[src/rtl/comp_seq.sv]
// Multi-cycle magnitude comparator: walks CHUNK-bit slices from the MSB end,
// optionally stopping at the first differing slice; signed mode via MSB flip.
module comp_seq #(
   parameter int WIDTH      = 32,
   parameter int CHUNK      = 8,
   parameter int EARLY_EXIT = 1
) (
   input  logic             clk,
   input  logic             rst,
   input  logic             start,
   input  logic             sgn,
   input  logic [WIDTH-1:0] a,
   input  logic [WIDTH-1:0] b,
   output logic             busy,
   output logic             done,
   output logic             gt,
   output logic             lt,
   output logic             eq
);

   localparam int NCHUNK = WIDTH / CHUNK;
   localparam int IDXW   = (NCHUNK > 1) ? $clog2(NCHUNK) : 1;

   typedef enum logic [1:0] {IDLE, RUN, DONE} state_t;

   state_t            state_q, state_d;
   logic [WIDTH-1:0]  a_q, a_d;
   logic [WIDTH-1:0]  b_q, b_d;
   logic [IDXW-1:0]   idx_q, idx_d;
   logic              gti_q, gti_d;
   logic              lti_q, lti_d;
   logic              gt_q, gt_d;
   logic              lt_q, lt_d;
   logic              eq_q, eq_d;

   logic [CHUNK-1:0]  chunk_a [NCHUNK];
   logic [CHUNK-1:0]  chunk_b [NCHUNK];
   logic [CHUNK-1:0]  cur_a, cur_b;
   logic [WIDTH-1:0]  sign_mask;
   logic              accept;
   logic              first_diff;
   logic              gti_run, lti_run;
   logic              last;

   genvar gi;
   generate
      for (gi = 0; gi < NCHUNK; gi++) begin : g_chunk
         assign chunk_a[gi] = a_q[gi*CHUNK +: CHUNK];
         assign chunk_b[gi] = b_q[gi*CHUNK +: CHUNK];
      end
   endgenerate

   assign cur_a = chunk_a[idx_q];
   assign cur_b = chunk_b[idx_q];

   // Flipping the sign bit maps two's complement onto offset binary, so the
   // unsigned slice compare yields the signed ordering.
   assign sign_mask  = {sgn, {(WIDTH-1){1'b0}}};
   assign accept     = (state_q != RUN) && start;
   assign first_diff = (cur_a != cur_b) && !(gti_q || lti_q);
   assign gti_run    = gti_q || (first_diff && (cur_a > cur_b));
   assign lti_run    = lti_q || (first_diff && (cur_a < cur_b));
   assign last       = (idx_q == '0) || ((EARLY_EXIT != 0) && first_diff);

   // State register
   always_ff @(posedge clk) begin
      if (rst) begin
         state_q <= IDLE;
      end else begin
         state_q <= state_d;
      end
   end

   // Next-state logic
   always_comb begin
      state_d = state_q;
      case (state_q)
         IDLE, DONE: state_d = start ? RUN : IDLE;
         RUN:        state_d = last ? DONE : RUN;
         default:    state_d = IDLE;
      endcase
   end

   // Datapath next-state
   always_comb begin
      a_d   = a_q;
      b_d   = b_q;
      idx_d = idx_q;
      gti_d = gti_q;
      lti_d = lti_q;
      gt_d  = gt_q;
      lt_d  = lt_q;
      eq_d  = eq_q;
      if (accept) begin
         a_d   = a ^ sign_mask;
         b_d   = b ^ sign_mask;
         idx_d = IDXW'(NCHUNK - 1);
         gti_d = 1'b0;
         lti_d = 1'b0;
      end else if (state_q == RUN) begin
         gti_d = gti_run;
         lti_d = lti_run;
         if (last) begin
            gt_d = gti_run;
            lt_d = lti_run;
            eq_d = !(gti_run || lti_run);
         end else begin
            idx_d = idx_q - 1'b1;
         end
      end
   end

   always_ff @(posedge clk) begin
      if (rst) begin
         a_q   <= '0;
         b_q   <= '0;
         idx_q <= '0;
         gti_q <= 1'b0;
         lti_q <= 1'b0;
         gt_q  <= 1'b0;
         lt_q  <= 1'b0;
         eq_q  <= 1'b0;
      end else begin
         a_q   <= a_d;
         b_q   <= b_d;
         idx_q <= idx_d;
         gti_q <= gti_d;
         lti_q <= lti_d;
         gt_q  <= gt_d;
         lt_q  <= lt_d;
         eq_q  <= eq_d;
      end
   end

   // Output logic
   always_comb begin
      busy = (state_q == RUN);
      done = (state_q == DONE);
      gt   = gt_q;
      lt   = lt_q;
      eq   = eq_q;
   end

endmodule
[config.mk]
export PLATFORM = asap7
export DESIGN_NAME = comp_seq
export DESIGN_NICKNAME = d
export VERILOG_FILES = /design/src/rtl/comp_seq.sv
export SDC_FILE = /design/constraint.sdc
export NUM_CORES = 1
export LEC_CHECK = 0
export BUFFER_PORTS_ARGS = -buffer_cell BUFx2_ASAP7_75t_R
export CAP_MARGIN = 10
export CORE_UTILIZATION = 40
export CORNER = BC
export DETAILED_ROUTE_END_ITERATION = 16
export SYNTH_ARGS = -nofsm -noshare
export SYNTH_HDL_FRONTEND = slang
export SYNTH_SLANG_ARGS = --single-unit
export TNS_END_PERCENT = 1
[constraint.sdc]
# times in ps, capacitances in fF
create_clock -name clk -period 544 [get_ports clk]
set_input_delay 81.6 -clock clk [delete_from_list [all_inputs] [get_ports clk]]
set_output_delay 81.6 -clock clk [all_outputs]
set_load 1 [all_outputs]
==> results of run 1 <==
layer usage:
layer | part of all wire, % | vias up
M1 | - | 1458
M2 | 42 | 1848
M3 | 44 | 159
M4 | 8.1 | 64
M5 | 5.5 | 0
M6 | 0 | 0
M7 | 0 | -
critical path: stages, from the launching register on:
cell and delay (ps):
DFFHQNx1 82, INVx1 58, OA211x2 54, OA211x2 25, OR4x1 27, OR4x1 35, AND3x2 26, OA211x2 25
AOI221x1 11
where the power goes:
group	total [mW]	internal, mW	leakage, nW	switching, mW
Clock	0.180	0.107	2.01	0.0733
Combinational	0.134	0.0697	20.3	0.0647
Sequential	0.232	0.221	11.9	0.0112
Total	0.547	0.397	34.2	0.149
cell type report:
class	instances	area [um^2]	area share (%)
multi-input combinational	207	25.8	42.3
sequential	73	21.3	34.9
timing repair buffer	75	5.86	9.62
inverter	74	3.28	5.38
tap	84	2.45	4.02
clock buffer	13	2.14	3.52
clock inverter	2	0.146	0.239
per-stage QoR:
step / cells / total power, mW / instance area, um^2 / util (%) / setup WS (ps)
after CTS: 526 / 0.549 / 60.4 / 46.5 / 185
after global placement: 511 / 0.372 / 58.1 / 44.8 / 191
after global routing: 528 / 0.563 / 60.9 / 46.9 / 169
after detailed placement: 511 / 0.373 / 58.1 / 44.8 / 187
after floorplan: 379 / 0.359 / 52.9 / - / 274
final: 528 / 0.547 / 60.9 / 46.9 / 184
flip-flops by register name, indices dropped and copies added (netlist names):
name	flops
lt	1
idx_q	2
state_q	2
eq	1
gti_q	1
a_q	32
b_q	32
lti_q	1
gt	1
cells by family after synthesis:
| family | share of synthesized area [%] |
|---|---|
| AOI/OAI and AO/OA | 35.8 |
| buffers and inverters | 11.1 |
| xor gates and xnor gates | 0.606 |
| and+or+nand+nor | 12.2 |
| DFF | 40.2 |
layout by cell type (no fill, tap or decap), types with 2 or more instances in the layout:
| cell | netlist | final |
|---|---|---|
| AOI211x1 | 8 | 8 |
| AO22x1 | 65 | 65 |
| OR4x1 | 6 | 6 |
| OA211x2 | 32 | 32 |
| DFFHQNx1 | 73 | 73 |
| BUFx2 | 16 | 72 |
| OA21x2 | 2 | 2 |
| AND3x1 | 5 | 5 |
| BUFx12f | 3 | 2 |
| XOR2x2 | 2 | 2 |
| AO21x1 | 3 | 3 |
| NAND2x1 | 25 | 25 |
| OAI21x1 | 2 | 2 |
| AND2x2 | 17 | 17 |
| OAI22x1 | 4 | 4 |
| NOR2x1 | 4 | 4 |
| INVx3 | 0 | 2 |
| INVx1 | 73 | 73 |
| AOI221x1 | 2 | 2 |
| AND4x1 | 2 | 2 |
| AO211x2 | 15 | 15 |
| OR2x2 | 3 | 3 |
| OR3x1 | 5 | 5 |
| BUFx4 | 0 | 9 |
| BUFx24 | 0 | 2 |
| OR5x1 | 2 | 2 |
worst max path at each step:
stage	depth (start not counted)	slack, ps	to
global placement	8	191	idx_q[0]
floorplan	11	274	gt
finish	8	184	gt
CTS	8	185	lt
detailed placement	8	187	idx_q[0]
global route	8	169	gt
==> metrics.md, run 1 <==
| Metric | Value |
|---|---|
| Wire length on M2 | 429 um |
| CTS Root Cell | BUFx4 |
| CTS tree | done |
| Pleak | 34.2 nW |
| HP Class | flip-flop to flip-flop |
| Worst-Skew Late Latency | 47 ps |
| HPWL after DPL | ~750 um |
| Pins Over Slew Limit | 0 |
| Period utilization | around two thirds |
| Setup violators final | 0 |
| Die area | approximately 180 um^2 |
| Slew headroom | between 40% and 50% |
| GRT busiest layer | M2 |
| Share of cells above drive strength 1 | about 37% |
| Reg2Reg Setup Slack | approximately 180 ps |
| Min-delay src | b_q[29] |
| Post-synthesis instance area | about 53 um^2 |
| Synth area leader | DFFHQNx1 |
| Clock Skews | ~2.9 ps |
| Synth cell count leaders | DFFHQNx1 (73), INVx1 (73), AO22x1 (65) |
| Unrepaired setup endpoints after global routing | false |
| First-pass GRT wire length | around 1700 um |
| Post_cts resized | 0 |
| Routed vias/inst | about 6.7 |
| CTS max path bufs | 2 |
| Worst reg2reg path endpoint | gt |
| Routed Wire Length | between 1000 and 1500 um |
| Post-synthesis net count | 447 |
| Initial DRC Count | 95 |
| GR Layer Usage M2 | between 10% and 20% |
| WL M3 | 455 um |
| Clk slew on worst S/H paths | 17 ps |
| VDD IR-drop max | 3.03 mV |
| Clock H-tree levels | 3 |
| CP startpoint | idx_q[1] |
| Top post-synthesis cells by area | DFFHQNx1 (40%), AO22x1 (16%), OA211x2 (7.1%) |
| Critical Setup Path Class | flip-flop to flip-flop |
| Max-cap check violation count | 0 |
| Yosys warns | 1 |
| Post-DRT Antenna Nets | 0 |
| Port Buffers | 72 |
| CP required | 580 ps |
| Final-layout fill cell count | 699 |
| Fmax | roughly 2.8 GHz |
| Worst setup SP type | flip-flop |
| DR WL/cell | approximately 1.9 um |
| Initial core utilization | approximately two fifths |
| Post-CTS Setup Bufs | 0 |
| # hold bufs at CTS | 0 |
| Layout area overhead | 15.1% |
| # diodes | 0 |
| Predominant post-synthesis flop cell | DFFHQNx1 |
| GRT M4 Usage | under 10% |
| Core footprint | 130 um^2 |
| Total CTS buffers | 9 |
| Total gr overflow | 0 |
| FFs w/ async S/R, synth | 0% |
| Worst Hold Path EP | b_q[29] |
| Top cell type's share of synthesized area | a little over 40% |
| Total GRT Usage | under 10% |
| GPL Wtd Cong | 0.589 |
| Worst reg2reg path startpoint | idx_q[1] |
| Net total in the final layout | 508 |
| Seq/Total Area, Yosys | roughly two fifths |
| Flip-flop and latch count after synthesis | between 70 and 80 |
| Status | complete, no violations |
| Drt pass-1 iters | 4 |
| Final hold slack | between 40 and 50 ps |
| Row count | 42 |
| Mean area per synthesized cell | 0.140 um^2 |
| Die H | 13.5 um |
| Slew @ Worst Pin | 166 ps |
| Sum Neg Setup Slack | 0 ps |
| # IOs | 73 |
| Hold Path Depth | 2 |
| Worst setup EP type | flip-flop |
| Power per Cell Area | ~9000 nW/um^2 |
| Vias in the first global route | 3536 |
| GR Util M3 | about an eighth |
| Clock sink count | 73 |
| Worst-path fanout max | 20 |
| Synth unique cells | 30 |
| Total number of vias | around 3500 |
| M4 wire len | 83 um |
| Final Hold Vio Count | 0 |
| Largest net degree at the start of global routing | between 60 and 70 |
| Minimum clock period | 360 ps |
| DIE WIDTH | ~14 um |
| WP data arrival | a little under 400 ps |
| Post-Syn Instances | about 380 |
| DRC viols | 0 |
| Worst r2r path cells | 8 |
Power figures use the tool's default switching activity.
==> inputs of run 2 (changes only) <==
- clock period: 544 -> 290 ps (I/O delays scaled with it)
==> run 2 against run 1 <==
  * First-iteration DRC count up 32%
  * Count of clock-buffer cells in the layout unchanged
  * Clock power up 24%
  * Worst setup slack worse by 180 ps
  * Register-to-register slack worse by 180 ps
  * Sequential cell count unchanged
  * Largest power group unchanged
  * Highest routed layer unchanged
==> metrics.md, run 2 (synthesized netlist as in run 1, its figures left out) <==
| Metric | Value |
|---|---|
| Status | complete, no violations |
| Die area | 182 um^2 (unchanged) |
| Core footprint | 130 um^2 (unchanged) |
| Setup violators final | 0 (unchanged) |
| Final Hold Vio Count | 0 (unchanged) |
| # diodes | 0 (unchanged) |
| Top cell family by delay on the critical path | simple AND/OR/NAND/NOR gates |
| Total GRT Usage | 7.11% (-0.22 points) |
| Crit path max-delay cell type | DFFHQNx2 |
| CTS Root Cell | BUFx4 |
| DIE WIDTH | 13.5 um (unchanged) |
| First-pass GRT wire length | 1610 um (-3.1%) |
| Buffers and inverters on the worst path | 1 (unchanged) |
| Seq pwr share | 47.4% (+4.9 points) |
| Layout area overhead | 14.3% |
| CP required | 325 ps (-255 ps) |
| Gate power share | 28.3% (+3.7 points) |
| WP data arrival | 319 ps (-78 ps) |
| Sw power | 0.264 mW (+77%) |
| Drt pass-1 iters | 4 (unchanged) |
| # hold bufs at CTS | 0 (unchanged) |
| Initial DRC Count | 125 (+32%) |
| Worst setup SP type | flip-flop |
| Sum Neg Setup Slack | 0 ps (unchanged) |
| Clk slew on worst S/H paths | 16 ps (-2 ps) |
| Port Buffers | 72 (unchanged) |
| Worst setup EP type | flip-flop |
| Pins Over Slew Limit | 0 (unchanged) |
| CTS max path bufs | 2 (unchanged) |
| Vias in the first global route | 3511 (-0.71%) |
| GPL Wtd Cong | 0.615 (+4.4%) |
| Total gr overflow | 0 (unchanged) |
| Slew @ Worst Pin | 149 ps (-17.2 ps) |
| Commonest non-fill, non-tap cell in the layout | BUFx2 |
| Slew headroom | 53.5% (+5.4 points) |
| Minimum clock period | 283 ps (-77.1 ps) |
| Unrepaired setup endpoints after global routing | false |
| Routed Wire Length | 1030 um (+0.68%) |
| Clock power frac | 24.3% (-8.6 points) |
| VDD IR-drop max | 3.57 mV (+18%) |
| Clock H-tree levels | 3 (unchanged) |
| Net total in the final layout | 514 (+1.2%) |
| Max-cap check violation count | 0 (unchanged) |
| Critical Setup Path Class | flip-flop to flip-flop |
| Biggest regs | a_q: 32 flops, b_q: 32 flops |
| HP Class | input pin to flip-flop |
| Row count | 42 (unchanged) |
| Pleak | 33.8 nW (-0.89%) |
| Final-layout fill cell count | 686 (-1.9%) |
| Die H | 13.5 um (unchanged) |
| DRC viols | 0 (unchanged) |
| Final hold slack | 8.58 ps (-35.0 ps) |
| Fin area | 60.5 um^2 (-0.72%) |
| CTS tree | done |
| Worst-Skew Late Latency | 47 ps (about the same) |
| Share of cells above drive strength 1 | 37.7% (+1.0 points) |
| Most frequent cells in the layout | BUFx2 (73), INVx1 (72), DFFHQNx1 (72) |
| Cell Chain, Critical Path | BUFx10 -> AND2x2 -> AO211x2 -> OA211x2 -> OR4x1 -> OR4x1 -> AND3x4 -> OA211x2 -> AOI221x1 |
| DR WL/cell | 1.94 um (about the same) |
| Largest net degree at the start of global routing | 65 (-1.5%) |
| Worst-path fanout max | 14 (-30%) |
| Area post-placement | 58.7 um^2 (+0.95%) |
| Fmax | 3.53 GHz (+27%) |
| Clock Skews | 2.67 ps (-0.233 ps) |
| HPWL after DPL | 761 um (+1.8%) |
| Sw frac | 28.8% (+1.5 points) |
| Post-DRT Antenna Nets | 0 (unchanged) |
| Power per Cell Area | 15200 nW/um^2 (+69%) |
| Routed vias/inst | 6.73 (+0.77%) |
| P_int | 0.653 mW (+64%) |
| Total CTS buffers | 9 (unchanged) |
| Period utilization | 97.7% (+31 points) |
| Initial core utilization | 40.8% (unchanged) |
| Total number of vias | 3583 (+1.5%) |
| # IOs | 73 (unchanged) |
| Clock sink count | 73 (unchanged) |
| Worst path max stage delay | 53 ps (-29 ps) |
[run 2: what timing repair did]
action / in CTS / in global routing
gates resized for setup: 0 / 6
setup buffers: 0 / 1
endpoints found under the setup margin: 0 / 4
[run 2: through the flow]
step                      utilization (%)  power [mW]  cells  worst slack [ps]
final                                46.6       0.917    532              6.70
after CTS                            46.2       0.916    529              1.15
after global routing                 46.6       0.947    532              2.49
after detailed placement             45.2       0.700    516              2.89
after global placement               45.2       0.699    516              5.97
after floorplan                         -       0.673    379              20.3
[run 2: final cells by class]
cell class / count / area (um^2) / area share (%)
inverter: 74 / 3.30 / 5.45
multi-input combinational: 207 / 25.9 / 42.8
clock buffer: 13 / 1.34 / 2.22
timing repair buffer: 81 / 6.24 / 10.3
sequential: 73 / 21.3 / 35.2
tap: 84 / 2.45 / 4.05
[run 2: power groups by stage]
stage | combinational, mW | clock (mW) | sequential (mW)
final | 0.259 | 0.223 | 0.435
after global routing | 0.272 | 0.239 | 0.436
after CTS | 0.254 | 0.228 | 0.434
after detailed placement | 0.253 | 0 | 0.446
after global placement | 0.253 | 0 | 0.446
after floorplan | 0.229 | 0 | 0.443
[run 2: routing by layer]
| layer | up-vias | track usage [%] | wire length, um |
|---|---|---|---|
| M4 | 52 | 2.94 | 76 |
| M7 | - | 0 | 0 |
| M6 | 0 | 0 | 0 |
| M2 | 1890 | 15.9 | 444 |
| M1 | 1468 | - | - |
| M3 | 173 | 13.0 | 460 |
| M5 | 0 | 3.35 | 51 |
[run 2: worst paths after layout]
check | startpoint | endpoint | slack (ps) | cells after the start
hold reg to reg | gt | gt | 43 | 1
setup reg to reg | idx_q[0] | gt | 7 | 9
setup / recovery | idx_q[0] | gt | 7 | 9
hold / removal | a[9] | a_q[9] | 9 | 2
